`src/rtl/ppcm_loader_pkg.sv`:
```
// ppcm_loader_pkg -- shared constants for the PPCM sample loader.
//   state_t        : loader FSM state encoding
//   WB_CTI_CLASSIC : Wishbone cycle type, classic single cycle
//   WB_BTE_LINEAR  : Wishbone burst type, linear
//   WB_SEL_WORD    : all four byte lanes selected
package ppcm_loader_pkg;

    typedef enum logic [1:0] {
        ST_IDLE   = 2'd0,
        ST_READ   = 2'd1,
        ST_OUTPUT = 2'd2,
        ST_FINISH = 2'd3
    } state_t;

    localparam logic [2:0] WB_CTI_CLASSIC = 3'b000;
    localparam logic [1:0] WB_BTE_LINEAR  = 2'b00;
    localparam logic [3:0] WB_SEL_WORD    = 4'b1111;

endpackage

```
`src/rtl/ppcm_loader_if.sv`:
```
// ppcm_loader_if -- Wishbone read master bus plus the downstream word stream.
//   master modport : loader side (drives wbm_*_o, out_data, out_valid)
//   slave modport  : bus slave / stream sink side
//   wbm_*          : Wishbone classic master signals
//   out_data/out_valid/out_ready : word stream, transfer on valid & ready
interface ppcm_loader_if #(
    parameter int ADDR_BITS = 32
);
    logic                 wbm_cyc_o;
    logic                 wbm_stb_o;
    logic                 wbm_we_o;
    logic [ADDR_BITS-1:0] wbm_addr_o;
    logic [2:0]           wbm_cti_o;
    logic [1:0]           wbm_bte_o;
    logic [3:0]           wbm_sel_o;
    logic [31:0]          wbm_data_o;
    logic [31:0]          wbm_data_i;
    logic                 wbm_ack_i;
    logic [31:0]          out_data;
    logic                 out_valid;
    logic                 out_ready;

    modport master (
        output wbm_cyc_o, wbm_stb_o, wbm_we_o, wbm_addr_o, wbm_cti_o,
               wbm_bte_o, wbm_sel_o, wbm_data_o, out_data, out_valid,
        input  wbm_data_i, wbm_ack_i, out_ready
    );

    modport slave (
        input  wbm_cyc_o, wbm_stb_o, wbm_we_o, wbm_addr_o, wbm_cti_o,
               wbm_bte_o, wbm_sel_o, wbm_data_o, out_data, out_valid,
        output wbm_data_i, wbm_ack_i, out_ready
    );

endinterface

```
`src/rtl/ppcm_loader.sv`:
```
// ppcm_loader -- reads word_count 32-bit words over Wishbone starting at
// base_addr, one outstanding request at a time, and streams each word out.
//   clk, rst       : clock, asynchronous active-high reset
//   start          : one-cycle launch pulse (ignored unless idle)
//   base_addr      : byte address of first word, bits [1:0] ignored
//   word_count     : number of words; zero finishes immediately
//   busy/done/error: status; done pulses once at the end, error with done on abort
//   bus            : Wishbone master + output stream (ppcm_loader_if.master)
// Optional build macro PPCM_LOADER_TIMEOUT_EN: abort a read after TIMEOUT
// cycles without ack; otherwise a read waits for ack indefinitely.
module ppcm_loader
    import ppcm_loader_pkg::*;
#(
    parameter int ADDR_BITS = 32,
    parameter int LEN_BITS  = 16,
    parameter int TIMEOUT   = 1023
) (
    input  logic                 clk,
    input  logic                 rst,
    input  logic                 start,
    input  logic [ADDR_BITS-1:0] base_addr,
    input  logic [LEN_BITS-1:0]  word_count,
    output logic                 busy,
    output logic                 done,
    output logic                 error,
    ppcm_loader_if.master        bus
);

    state_t               state_q, state_d;
    logic [ADDR_BITS-1:0] addr_q;
    logic [LEN_BITS-1:0]  remain_q;
    logic [31:0]          data_q;
    logic                 load, capture, advance, abort;
    logic                 tmo_expired;
    logic                 cyc, valid;

    // ---------------- FSM state register ----------------
    always_ff @(posedge clk or posedge rst) begin
        if (rst) state_q <= ST_IDLE;
        else     state_q <= state_d;
    end

    // ---------------- next state / outputs ----------------
    always_comb begin
        state_d = state_q;
        load    = 1'b0;
        capture = 1'b0;
        advance = 1'b0;
        abort   = 1'b0;
        cyc     = 1'b0;
        valid   = 1'b0;
        busy    = 1'b1;
        done    = 1'b0;
        case (state_q)
            ST_IDLE: begin
                busy = 1'b0;
                if (start) begin
                    load    = 1'b1;
                    state_d = (word_count == '0) ? ST_FINISH : ST_READ;
                end
            end
            ST_READ: begin
                cyc = 1'b1;
                if (bus.wbm_ack_i) begin
                    capture = 1'b1;
                    state_d = ST_OUTPUT;
                end else if (tmo_expired) begin
                    abort   = 1'b1;
                    state_d = ST_FINISH;
                end
            end
            ST_OUTPUT: begin
                valid = 1'b1;
                if (bus.out_ready) begin
                    advance = 1'b1;
                    state_d = (remain_q == LEN_BITS'(1)) ? ST_FINISH : ST_READ;
                end
            end
            ST_FINISH: begin
                done    = 1'b1;
                state_d = ST_IDLE;
            end
            default: state_d = ST_IDLE;
        endcase
    end

    // ---------------- address / count / data ----------------
    always_ff @(posedge clk or posedge rst) begin
        if (rst) begin
            addr_q   <= '0;
            remain_q <= '0;
            data_q   <= '0;
        end else begin
            if (load) begin
                addr_q   <= {base_addr[ADDR_BITS-1:2], 2'b00};
                remain_q <= word_count;
            end
            if (capture) data_q <= bus.wbm_data_i;
            // Address wraps naturally at 2^ADDR_BITS.
            if (advance) begin
                addr_q   <= addr_q + ADDR_BITS'(4);
                remain_q <= remain_q - LEN_BITS'(1);
            end
        end
    end

`ifdef PPCM_LOADER_TIMEOUT_EN
    localparam int TMO_W = (TIMEOUT < 2) ? 1 : $clog2(TIMEOUT);

    logic [TMO_W-1:0] tmo_q;
    logic             err_q;

    // Held at zero outside READ, so every READ entry starts a fresh count;
    // the last allowed READ cycle is the one where the count is TIMEOUT-1.
    always_ff @(posedge clk or posedge rst) begin
        if (rst)                      tmo_q <= '0;
        else if (state_q != ST_READ)  tmo_q <= '0;
        else if (state_d == ST_READ)  tmo_q <= tmo_q + TMO_W'(1);
    end

    always_ff @(posedge clk or posedge rst) begin
        if (rst)        err_q <= 1'b0;
        else if (load)  err_q <= 1'b0;
        else if (abort) err_q <= 1'b1;
    end

    assign tmo_expired = (tmo_q == TMO_W'(TIMEOUT - 1));
    assign error       = done & err_q;

    logic unused_ok;
    assign unused_ok = ^base_addr[1:0];
`else
    assign tmo_expired = 1'b0;
    assign error       = 1'b0;

    logic unused_ok;
    assign unused_ok = ^{base_addr[1:0], abort, TIMEOUT};
`endif

    // ---------------- bus outputs ----------------
    assign bus.wbm_cyc_o  = cyc;
    assign bus.wbm_stb_o  = cyc;
    assign bus.wbm_we_o   = 1'b0;
    assign bus.wbm_addr_o = addr_q;
    assign bus.wbm_cti_o  = WB_CTI_CLASSIC;
    assign bus.wbm_bte_o  = WB_BTE_LINEAR;
    assign bus.wbm_sel_o  = WB_SEL_WORD;
    assign bus.wbm_data_o = 32'h0;
    assign bus.out_data   = data_q;
    assign bus.out_valid  = valid;

endmodule

```
`src/flat_wrapper.sv`:
```
// flat-port wrapper written by rule: the top's interface ports become plain ports
module ppcm_loader_flat import ppcm_loader_pkg::*;
#(
    parameter int ADDR_BITS = 32,
    parameter int LEN_BITS  = 16,
    parameter int TIMEOUT   = 1023
)
  (clk, rst, start, base_addr, word_count, busy, done, error, bus_wbm_cyc_o, bus_wbm_stb_o, bus_wbm_we_o, bus_wbm_addr_o, bus_wbm_cti_o, bus_wbm_bte_o, bus_wbm_sel_o, bus_wbm_data_o, bus_out_data, bus_out_valid, bus_wbm_data_i, bus_wbm_ack_i, bus_out_ready);
  ppcm_loader_if #(.ADDR_BITS(ADDR_BITS)) bus_i ();
  input  logic clk;
  input  logic rst;
  input  logic start;
  input  logic [ADDR_BITS-1:0] base_addr;
  input  logic [LEN_BITS-1:0] word_count;
  output logic busy;
  output logic done;
  output logic error;
  output wire logic [$bits(bus_i.wbm_cyc_o)-1:0] bus_wbm_cyc_o;
  output wire logic [$bits(bus_i.wbm_stb_o)-1:0] bus_wbm_stb_o;
  output wire logic [$bits(bus_i.wbm_we_o)-1:0] bus_wbm_we_o;
  output wire logic [$bits(bus_i.wbm_addr_o)-1:0] bus_wbm_addr_o;
  output wire logic [$bits(bus_i.wbm_cti_o)-1:0] bus_wbm_cti_o;
  output wire logic [$bits(bus_i.wbm_bte_o)-1:0] bus_wbm_bte_o;
  output wire logic [$bits(bus_i.wbm_sel_o)-1:0] bus_wbm_sel_o;
  output wire logic [$bits(bus_i.wbm_data_o)-1:0] bus_wbm_data_o;
  output wire logic [$bits(bus_i.out_data)-1:0] bus_out_data;
  output wire logic [$bits(bus_i.out_valid)-1:0] bus_out_valid;
  input wire logic [$bits(bus_i.wbm_data_i)-1:0] bus_wbm_data_i;
  input wire logic [$bits(bus_i.wbm_ack_i)-1:0] bus_wbm_ack_i;
  input wire logic [$bits(bus_i.out_ready)-1:0] bus_out_ready;
  assign bus_wbm_cyc_o = bus_i.wbm_cyc_o;
  assign bus_wbm_stb_o = bus_i.wbm_stb_o;
  assign bus_wbm_we_o = bus_i.wbm_we_o;
  assign bus_wbm_addr_o = bus_i.wbm_addr_o;
  assign bus_wbm_cti_o = bus_i.wbm_cti_o;
  assign bus_wbm_bte_o = bus_i.wbm_bte_o;
  assign bus_wbm_sel_o = bus_i.wbm_sel_o;
  assign bus_wbm_data_o = bus_i.wbm_data_o;
  assign bus_out_data = bus_i.out_data;
  assign bus_out_valid = bus_i.out_valid;
  assign bus_i.wbm_data_i = bus_wbm_data_i;
  assign bus_i.wbm_ack_i = bus_wbm_ack_i;
  assign bus_i.out_ready = bus_out_ready;
  ppcm_loader #(.ADDR_BITS(ADDR_BITS), .LEN_BITS(LEN_BITS), .TIMEOUT(TIMEOUT)) u_core (.clk(clk), .rst(rst), .start(start), .base_addr(base_addr), .word_count(word_count), .busy(busy), .done(done), .error(error), .bus(bus_i));
endmodule
```
`config.mk`:
```
export PLATFORM = asap7
export DESIGN_NAME = ppcm_loader_flat
export DESIGN_NICKNAME = d
export VERILOG_FILES = /design/src/rtl/ppcm_loader_pkg.sv /design/src/rtl/ppcm_loader_if.sv /design/src/rtl/ppcm_loader.sv /design/src/flat_wrapper.sv
export SDC_FILE = /design/constraint.sdc
export NUM_CORES = 1
export LEC_CHECK = 0
export BUFFER_PORTS_ARGS = -buffer_cell BUFx2_ASAP7_75t_R
export CAP_MARGIN = 10
export CORE_ASPECT_RATIO = 1.75
export CORE_MARGIN = 1
export CORE_UTILIZATION = 51
export CORNER = BC
export CTS_CLUSTER_DIAMETER = 50
export DETAILED_ROUTE_END_ITERATION = 16
export PLACE_DENSITY = 0.79
export SLEW_MARGIN = 10
export SYNTH_ARGS = -nofsm -noshare
export SYNTH_HDL_FRONTEND = slang
export SYNTH_SLANG_ARGS = --single-unit
```
`constraint.sdc`:
```
# times in ps, capacitances in fF
create_clock -name clk -period 290 [get_ports clk]
set_clock_uncertainty 20 [all_clocks]
set_input_delay 58 -clock clk [delete_from_list [all_inputs] [get_ports clk]]
set_output_delay 58 -clock clk [all_outputs]
set_load 2 [all_outputs]
```
### Word-level counts from Yosys, hierarchy flattened

Cells that the tools add are included.

| storage, ports and cells | value |
|---|---|
| bits in registers | 82 |
| bits in latches | 0 |
| memory bits (writable) | 0 |
| ROM bits | 0 |
| output and inout bits | 112 |
| memories | 0 |

| operators by class | value |
|---|---|
| add/subtract/negate cells | 2 |
| $mul | 0 |
| div/mod/pow operators | 0 |
| order comparisons | 0 |
| equality and inequality tests | 7 |
| shifts and indexed selects | 0 |
| muxes and demuxes | 20 |
| bitwise operators | 0 |
| reductions and logical operators | 4 |

Operator list:

| cell | count |
|---|---|
| two-way mux 32 bit | 2 |
| adder 32 x 3 -> 32 bit, second input constant | 1 |
| two-way mux 16 bit | 2 |
| == test 16 x 1 -> 1 bit, second input constant | 1 |
| zero test 16 bit | 1 |
| subtractor 16 x 1 -> 16 bit, second input constant | 1 |
| two-way mux 1 bit | 10 |
| two-way mux 2 bit | 5 |
| one-hot mux 2 bit (4 select lines) | 1 |
| != test 2 bit, second input constant | 3 |
| == test 2 bit, second input constant | 2 |
| AND reduction 3 bit | 1 |
| == test 2 x 1 -> 1 bit, second input constant | 1 |
| zero test 2 bit | 1 |
| nonzero test 2 bit | 1 |

### Longest topological paths before layout

Gate-level depths: netlist of run 1.

| logic depth | value |
|---|---|
| depth after elaboration | 4 |
| gate-level depth with buffers | 8 |
| gate-level depth less buffers | 6 |

### Worst setup path before layout of run 1

No wires, ideal clock.

| timing path | value |
|---|---|
| kind | reg-to-reg |
| start point | reg u_core.addr_q[2], in the netlist u_core.bus.wbm_addr_o[2] |
| end point | reg u_core.addr_q[21], in the netlist u_core.bus.wbm_addr_o[21] |
| arrival | 223.5 ps |
| setup slack | 31.8 ps |
| cell stages (with the launch flop) | 8 |
| buffers on the path | 1 |
| period minus slack after synthesis | 258.2 ps |
| cells stage by stage | DFFASRHQNx1 > OR5x1 > OR4x1 > BUFx2 > OR5x1 > INVx1 > AO32x1 > AO21x1 |

| on the way | value |
|---|---|
| cells in the longest elaborated chain, start to end | 2 |

RTL lines:

| element | line | text |
|---|---|---|
| from (decl) | ppcm_loader.sv:30 | `logic [ADDR_BITS-1:0] addr_q;` |
| from (signal assigned) | ppcm_loader.sv:95 | `addr_q <= {base_addr[ADDR_BITS-1:2], 2'b00};` |
| from (signal assigned) | ppcm_loader.sv:101 | `addr_q <= addr_q + ADDR_BITS'(4);` |
| adder 32 x 3 -> 32 bit | ppcm_loader.sv:101 |  |
| two-way mux 32 bit | ppcm_loader.sv:100 | `if (advance) begin` |

Every way passes these cells.
A chain may end at the register's enable or synchronous reset.

### Worst setup path after layout of run 1

| timing path | value |
|---|---|
| start point | reg u_core.addr_q[8], in the netlist u_core.bus.wbm_addr_o[8] |
| end point | reg u_core.addr_q[26], in the netlist u_core.bus.wbm_addr_o[26] |

Same word-level chain as after synthesis.

==> results of run 1 <==
power breakdown:
group	switching (uW)	internal, uW	leakage (uW)
registers	171	715	0.00943
logic	642	643	0.0269
clock network	150	121	0.00131
total	963	1480	0.0377
repair_timing:
item / CTS / global route
hold buffers: 0 / 4
resized for setup: 0 / 0
setup buffers: 0 / 0
endpoints found under the hold margin: 0 / 4
through the flow:
stage / utilization / cell area [um^2] / hold WS [ps] / power (uW)
final: 0.652 / 85.7 / 1.36 / 2440
after global routing: 0.652 / 85.7 / 0.0255 / 2530
after CTS: 0.650 / 85.4 / 0.570 / 2450
after detailed placement: 0.637 / 83.7 / 21.1 / 2180
after global placement: 0.637 / 83.7 / 21.0 / 2160
after floorplan: - / 73.4 / 19.4 / 1870
critical path, delay by kind of cell, from the launching register on:
kind,cells,cell delay (ps)
AO/OA/AOI/OAI,1,21
flip-flops,1,53
AND/OR/NAND/NOR,5,175
layout by cell type, fill, tap and decap left out, types with 2 or more instances in the layout:
master       Yosys  layout
AND2x2           9       9
AND3x1          12      12
AND4x1           9       9
AND5x1           4       4
AO21x1          77      77
AO221x1         10      10
AO22x1           5       5
AO32x1          18      18
AOI21x1          7       7
AOI22x1          3       3
BUFx2           74     153
BUFx3            0      13
BUFx4            0       9
BUFx6f           0       3
DFFASRHQNx1     80      80
INVx1           78      77
INVx3            0       2
NAND2x1         13      13
NOR2x1          12      12
OA211x2          5       5
OA21x2          39      39
OAI21x1          8       8
OAI22x1          4       4
OR2x2            6       6
OR3x1           19      19
OR4x1            7       7
OR5x1            7       7
TIEHIx1          1      84
TIELOx1          1      41
XNOR2x2          5       5
worst max-delay path by stage:
stage                                        start                         to  slack, ps  cells past startpoint
after CTS                 u_core.bus.wbm_addr_o[8]  u_core.bus.wbm_addr_o[26]         15                      6
after floorplan           u_core.bus.wbm_addr_o[2]  u_core.bus.wbm_addr_o[21]         32                      7
after global routing      u_core.bus.wbm_addr_o[3]  u_core.bus.wbm_addr_o[26]          7                      6
after detailed placement  u_core.bus.wbm_addr_o[3]  u_core.bus.wbm_addr_o[26]         19                      6
after global placement    u_core.bus.wbm_addr_o[8]  u_core.bus.wbm_addr_o[26]         20                      6
final                     u_core.bus.wbm_addr_o[8]  u_core.bus.wbm_addr_o[26]         13                      6
cell type report:
cell class              instances  area (um^2)  share of cell area
tie cells                     125         5.47              0.0638
clock inverters                 4        0.335             0.00391
clock buffers                  11         1.33              0.0155
multi-input cells             283         28.8               0.336
well taps                     112         3.27              0.0381
inverters                      78         3.43              0.0400
flip-flops and latches         80         30.3               0.354
repair buffers                169         12.7               0.149
per-layer routing:
metal  vias to the layer above  GRT usage
M1                        2082          -
M3                         433      0.235
M4                         101     0.0330
M7                           -          0
M6                           0          0
M5                           0     0.0376
M2                        3032      0.226
cell families after synthesis:
logic type,Yosys count,synth area share
compound gates,178,0.273
buf+inv,152,0.129
simple gates,99,0.136
flops,80,0.446
xor+xnor,6,0.0144
other cells,2,0.00129
registers in the layout, indices dropped and copies added, names as in the netlist:
name and flops:
u_core.bus.out_data 32, u_core.bus.wbm_addr_o 30, u_core.remain_q 16, u_core.state_q 2
==> results.cfg, run 1 <==
[status]
status = finished clean

[clocking]
cts-root-buf = BUFx4
clkLatencyLatePin_ps = 48
clock-sinks = 80
clk_pin_slew_ps = 20
clk_path_buf_depth = 2
cts_buffers = 9
cts_max_level = 3
cts_tree = built

[detailed_routing]
top_layer_used = M5
drc = 0
viasPerCell = 6.55
dr_wl_m3_um = 885
drt-m2-wl_um = 521
drt_pre_antenna_iters = 3
wire_per_inst_um = 1.94
vias = 5648
ant_nets = 0
drt-initial-drc-count = 93
wirelength_um = 1670
dr_wl_m4_um = 185

[worst_hold_path]
worstHoldPathCells = 3
min_to = u_core.remain_q[13]
hold_class = input pin to register
hold_start = word_count[13]

[cells_and_area]
num-fill-cells = 755
final_nets = 831
drive_gt1_frac = 0.335
finalNonFillerCells = 862
area_growth_syn_to_layout_pct = 25.9
num_antenna_cells = 0

[die]
io_pins = 197
chipHeight_um = 17.3
die-width_um = 10.7
core_um2 = 131
die_area_um2 = 185
initial_core_util = 0.518
num_rows = 56

[timing]
setup_ws_ps = 13.0
worstMarginPinSlew_ps = 103
min_period_over_period = 0.955
rsz0062_at_grt = no
finalHoldViolations = 0
tns_ps = 0
slew_violations = 0
fin_crit_ps = 277
slew-limit-headroom = 0.679
finalSetupViolCount = 0
max_freq_ghz = 3.61

[critical_path]
crit_arrival_ps = 301
cp-end-kind = register
r2r_end = u_core.bus.wbm_addr_o[26]
path_cells = OR5x1 > OR4x1 > OR4x2 > OR4x1 > AND3x1 > AO221x1
cp_slowest_cell = DFFASRHQNx1
cp.required_ps = 314
cpPeakStageDelay_ps = 53
r2r_start = u_core.bus.wbm_addr_o[8]
critPathMostFrequentCell = OR4x1
critPathLaunchType = register
crit_type = register to register
reg2reg_setup_slack_ps = 13
path_max_fanout = 8
worstRegToRegCells = 6

[yosys]
syn_avg_cell_area_um2 = 0.132
ys_seq_area_frac = 0.446
syn-instance-count = 517
yosysMostFrequentCell = DFFASRHQNx1
syn_area_um2 = 68.0
yosys_warnings = 1
synth_common_cells = DFFASRHQNx1, INVx1, AO21x1
yosys.area.top_type = DFFASRHQNx1
ys.flop_type = DFFASRHQNx1
ys_async_sr_fraction = 1.00
synth_cell_type_count = 30
synth_top_area_frac = 0.446
synthTopCellsByArea = DFFASRHQNx1, AO21x1, BUFx2
ys_seq_elements = 80

[grt]
grt_pass1_vias = 5485
grt_util_all_layers = 0.109
grt_max_degree = 33
grt-ovfl-total = 0
grt_pass1_wl_um = 2610

[flow_run]
drv_cap = 0

[power_and_ir_drop]
p_leak_uw = 0.0377
power.density_mw_per_mm2 = 28500
peakVddDrop_uv = 7130

[place]
pre_cts_slack_ps = 18.7
place.gp.congestion = 0.542
dp_cells = 843
io_buffer_count = 149
hpwl_um = 1300
Note: power is estimated with default switching activity, not from simulation.
==> inputs of run 2 (changes only) <==
Settings changed: CTS_BUF_LIST set to BUFx16f_ASAP7_75t_R.
Clock period 290 ps to 256 ps, I/O delays scaled along.
==> results.cfg, run 2 (same netlist as run 1, synthesis figures left out) <==
[detailed_routing]
ant_nets = 0
vias = 5778
wire_per_inst_um = 1.95
drc = 0
drt_pre_antenna_iters = 3
viasPerCell = 6.59
wirelength_um = 1710
drt-initial-drc-count = 156

[worst_hold_path]
hold_class = input pin to register

[clocking]
cts_buffers = 9
cts_tree = built
clk_pin_slew_ps = 11
cts-root-buf = BUFx16f
clkLatencyLatePin_ps = 40
clock-sinks = 80
cts_hold_buffers = 0
clk_path_buf_depth = 2
cts_max_level = 3

[grt]
top_usage_layer = M3
grt_pass1_wl_um = 2660
grt-ovfl-total = 0
m3_usage = 0.249
grt_max_degree = 33
use_m2 = 0.216
m4_usage = 0.0372
grt_pass1_vias = 5653
grt_util_all_layers = 0.112

[power_and_ir_drop]
comb_power_share = 0.503
power.density_mw_per_mm2 = 34600
clock_power_share = 0.185
peakVddDrop_uv = 8290
switching_share = 0.378
total_power_uw = 3110
intPower_uw = 1930
p_seq_frac = 0.312
switching_power_uw = 1170
p_leak_uw = 0.0416

[cells_and_area]
register_area_um2 = 30.3
utilization = 0.683
num_antenna_cells = 0
largest_register_ffs = 32
final_nets = 845
final_cell_mix = BUFx2, TIEHIx1, DFFASRHQNx1
area_growth_syn_to_layout_pct = 31.9
num-fill-cells = 735
drive_gt1_frac = 0.348
layout_commonest_cell = BUFx2
multi_input_area_um2 = 28.8
final_area_um2 = 89.7

[die]
num_rows = 56
core_um2 = 131
die-width_um = 10.7
die_area_um2 = 185
initial_core_util = 0.518
chipHeight_um = 17.3
io_pins = 197

[critical_path]
cp.required_ps = 268
reg2reg_setup_slack_ps = 7
cp-end-kind = register
crit_type = register to register
r2r_start = u_core.bus.wbm_addr_o[8]
crit_end = u_core.bus.wbm_addr_o[26]
startpoint = u_core.bus.wbm_addr_o[8]
crit_arrival_ps = 261
r2r_end = u_core.bus.wbm_addr_o[26]
critPathLaunchType = register
worstRegToRegCells = 6
path_max_fanout = 6

[timing]
fin_crit_ps = 249
slew-limit-headroom = 0.639
rsz0062_at_grt = no
tns_ps = 0
finalSetupViolCount = 0
max_freq_ghz = 4.01
worstMarginPinSlew_ps = 116
min_period_over_period = 0.973
slew_violations = 0
finalHoldViolations = 0

[flow_run]
drv_cap = 0

[place]
place.gp.congestion = 0.574
dpl-instance-area_um2 = 85.4
io_buffer_count = 149
hpwl_um = 1330

[status]
status = finished clean
run 2: stage by stage:
step | setup WS [ps] | hold slack [ps] | instances
after floorplan | 1.65 | 19.4 | 640
after global placement | 7.14 | 21.7 | 860
after detailed placement | 4.95 | 22.6 | 860
after CTS | 1.23 | 5.18 | 876
after global routing | 0.528 | 3.43 | 877
final | 6.87 | 5.34 | 877
run 2: what timing repair did:
item,in CTS,in global routing
gates resized for setup,0,0
setup buffers,0,1
endpoints found under the setup margin,0,3
run 2: cell type report:
type | instances | area share
flip-flops and latches | 80 | 0.338
multi-input cells | 283 | 0.321
repair buffers | 183 | 0.158
tie cells | 125 | 0.0609
inverters | 78 | 0.0382
well taps | 112 | 0.0364
clock buffers | 9 | 0.0322
clock inverters | 7 | 0.0151
run 2: critical path, stage by stage (launching register included):
cell	delay, ps
DFFASRHQNx1	42
OR5x1	39
OR4x1	34
OR4x2	41
OR4x1	28
AND3x1	13
AO221x1	21
run 2: metal layers:
layer	wire length, um	share of wire
M7	0	0
M6	0	0
M5	91	0.053
M4	209	0.12
M3	915	0.54
M2	489	0.29
run 2: power groups by stage:
stage | combinational, uW | clock, uW | sequential (uW)
floorplan | 1140 | 0 | 981
global route | 1630 | 592 | 980
global placement | 1540 | 0 | 971
detailed placement | 1560 | 0 | 975
CTS | 1560 | 577 | 968
finish | 1560 | 574 | 969
run 2: worst min-delay path by stage:
stage	to	startpoint	slack, ps	cells after the start
floorplan	u_core.remain_q[3]	u_core.remain_q[3]	19	1
CTS	u_core.bus.wbm_addr_o[20]	base_addr[20]	5	2
global placement	u_core.remain_q[3]	u_core.remain_q[3]	22	1
finish	u_core.bus.out_data[13]	bus_wbm_data_i[13]	5	2
global route	u_core.bus.out_data[13]	bus_wbm_data_i[13]	3	2
detailed placement	u_core.remain_q[3]	u_core.remain_q[3]	23	1
==> inputs of run 3 (changes only) <==
Settings changed: ABC_AREA set to 1, BUFFER_PORTS_ARGS -buffer_cell BUFx2_ASAP7_75t_R to not set, CORE_UTILIZATION 51 to 59, DONT_BUFFER_PORTS set to 1, PLACE_DENSITY 0.79 to 0.74.
==> results.cfg, run 3 <==
[critical_path]
cp.required_ps = 185
cp_slowest_cell = DFFASRHQNx1
r2r_start = u_core.state_q[0]
reg2reg_setup_slack_ps = 18
critPathLaunchType = register
path_cells = INVx1 > NOR2x1 > BUFx3
worstRegToRegCells = 8
crit_type = register to output pin
cpPeakStageDelay_ps = 54
path_max_fanout = 35
crit_arrival_ps = 170
startpoint = u_core.state_q[1]
cp-end-kind = output pin
r2r_end = u_core.bus.wbm_addr_o[10]

[power_and_ir_drop]
peakVddDrop_uv = 9710
power.density_mw_per_mm2 = 32400
p_leak_uw = 0.0405

[detailed_routing]
ant_nets = 0
drt_pre_antenna_iters = 4
viasPerCell = 6.57
wirelength_um = 1760
vias = 5575
dr_wl_m4_um = 202
drt-initial-drc-count = 98
drt-m2-wl_um = 461
dr_wl_m3_um = 957
drc = 0
wire_per_inst_um = 2.07

[place]
pre_cts_slack_ps = 26.0
place.gp.congestion = 0.571
hpwl_um = 1390
io_buffer_count = 0

[clocking]
clkLatencyLatePin_ps = 40
clk_pin_slew_ps = 10
clk_path_buf_depth = 2
cts_resized = 0
cts_buffers = 9
cts_tree = built
cts_max_level = 3
cts-root-buf = BUFx16f
clock-sinks = 80

[yosys]
ys_seq_elements = 80
synth_cell_type_count = 39
synth_top_area_frac = 0.385
yosys.area.top_type = DFFASRHQNx1
ys.flop_type = DFFASRHQNx1
yosys_warnings = 1
syn_avg_cell_area_um2 = 0.129
yosysMostFrequentCell = INVx1
synthTopCellsByArea = DFFASRHQNx1, NOR2x1, NAND2x1
syn_area_um2 = 78.7
ys_async_sr_fraction = 1.00
ys_seq_area_frac = 0.385
syn-instance-count = 609
synth_common_cells = INVx1, DFFASRHQNx1, NOR2x1

[cells_and_area]
num_antenna_cells = 0
num-fill-cells = 738
largest_register_ffs = 32
final_nets = 816
layout_commonest_cell = INVx1
drive_gt1_frac = 0.158
final_cell_mix = INVx1, TIEHIx1, DFFASRHQNx1
area_growth_syn_to_layout_pct = 13.6

[timing]
slew-limit-headroom = 0.731
min_period_over_period = 0.943
tns_ps = 0
rsz0062_at_grt = no
max_freq_ghz = 4.14
worstMarginPinSlew_ps = 86.1
fin_crit_ps = 241
setup_ws_ps = 14.7
finalHoldViolations = 0
finalSetupViolCount = 0
slew_violations = 0
holdWs_ps = 1.08

[grt]
grt_util_all_layers = 0.116
grt-ovfl-total = 0
grt_pass1_wl_um = 2710
grt_pass1_vias = 5512
grt_max_degree = 36

[worst_hold_path]
min_to = u_core.bus.out_data[12]
hold_class = input pin to register
worstHoldPathCells = 2
hold_start = bus_wbm_data_i[12]

[die]
chipHeight_um = 17.3
initial_core_util = 0.598
die_area_um2 = 185
die-width_um = 10.7
io_pins = 197
core_um2 = 131
num_rows = 56

[status]
status = finished clean

[flow_run]
drv_cap = 0
[run 3: logic make-up (layout without fill, tap and decap cells)]
family,after synthesis,count (layout),share of synthesized area
simple gates,207,207,0.243
xor+xnor,10,10,0.0204
buf+inv,160,164,0.130
flops,80,80,0.385
compound gates,150,150,0.220
other cells,2,125,0.00111
[run 3: area by class of cell]
cell class	count	area, um^2	area share
Timing Repair Buffer	57	4.61	0.0515
Tie cell	125	5.47	0.0612
Sequential cell	80	30.3	0.339
Clock buffer	9	2.89	0.0323
Tap cell	112	3.27	0.0365
Inverter	91	4.14	0.0463
Multi-Input combinational cell	367	38.1	0.426
Clock inverter	7	0.642	0.00718
[run 3: metrics by stage]
stage                util  total power, uW  cells  area, um^2
finish              0.680             2900    848        89.4
global route        0.680             2990    848        89.4
global placement    0.628             2300    786        82.5
floorplan               -             2260    732        84.1
CTS                 0.673             2900    836        88.5
detailed placement  0.628             2330    786        82.5
[run 3: what timing repair did]
action	CTS	global route
setup buffers	0	0
hold buffers	34	12
endpoints found under the hold margin	54	12
[run 3: how the worst max path moves through the flow]
stage | endpoint | slack (ps) | depth (start not counted)
after detailed placement | u_core.bus.wbm_addr_o[10] | 26 | 8
after global placement | u_core.bus.wbm_addr_o[10] | 28 | 8
final | bus_wbm_cyc_o | 15 | 3
after global routing | u_core.bus.wbm_addr_o[10] | 11 | 8
after CTS | bus_wbm_cyc_o | 21 | 3
after floorplan | u_core.bus.out_data[0] | 40 | 1
[run 3: power breakdown]
| part | internal (uW) | total [uW] | switching, uW |
|---|---|---|---|
| Clock | 337 | 561 | 225 |
| Combinational | 483 | 1340 | 855 |
| Sequential | 792 | 999 | 207 |
| Total | 1610 | 2900 | 1290 |
[run 3: layer usage]
layer	up-vias	part of all wire	track usage
M5	0	0.077	0.0549
M7	-	0	0
M2	2960	0.26	0.194
M4	144	0.12	0.0497
M3	424	0.54	0.266
M6	0	0	0
M1	2047	-	-
[run 3: critical path: cells and delay by family, from the launching register on]
kind | cells | cell delay (ps)
buf+inv | 2 | 47
simple gates | 1 | 12
flops | 1 | 54
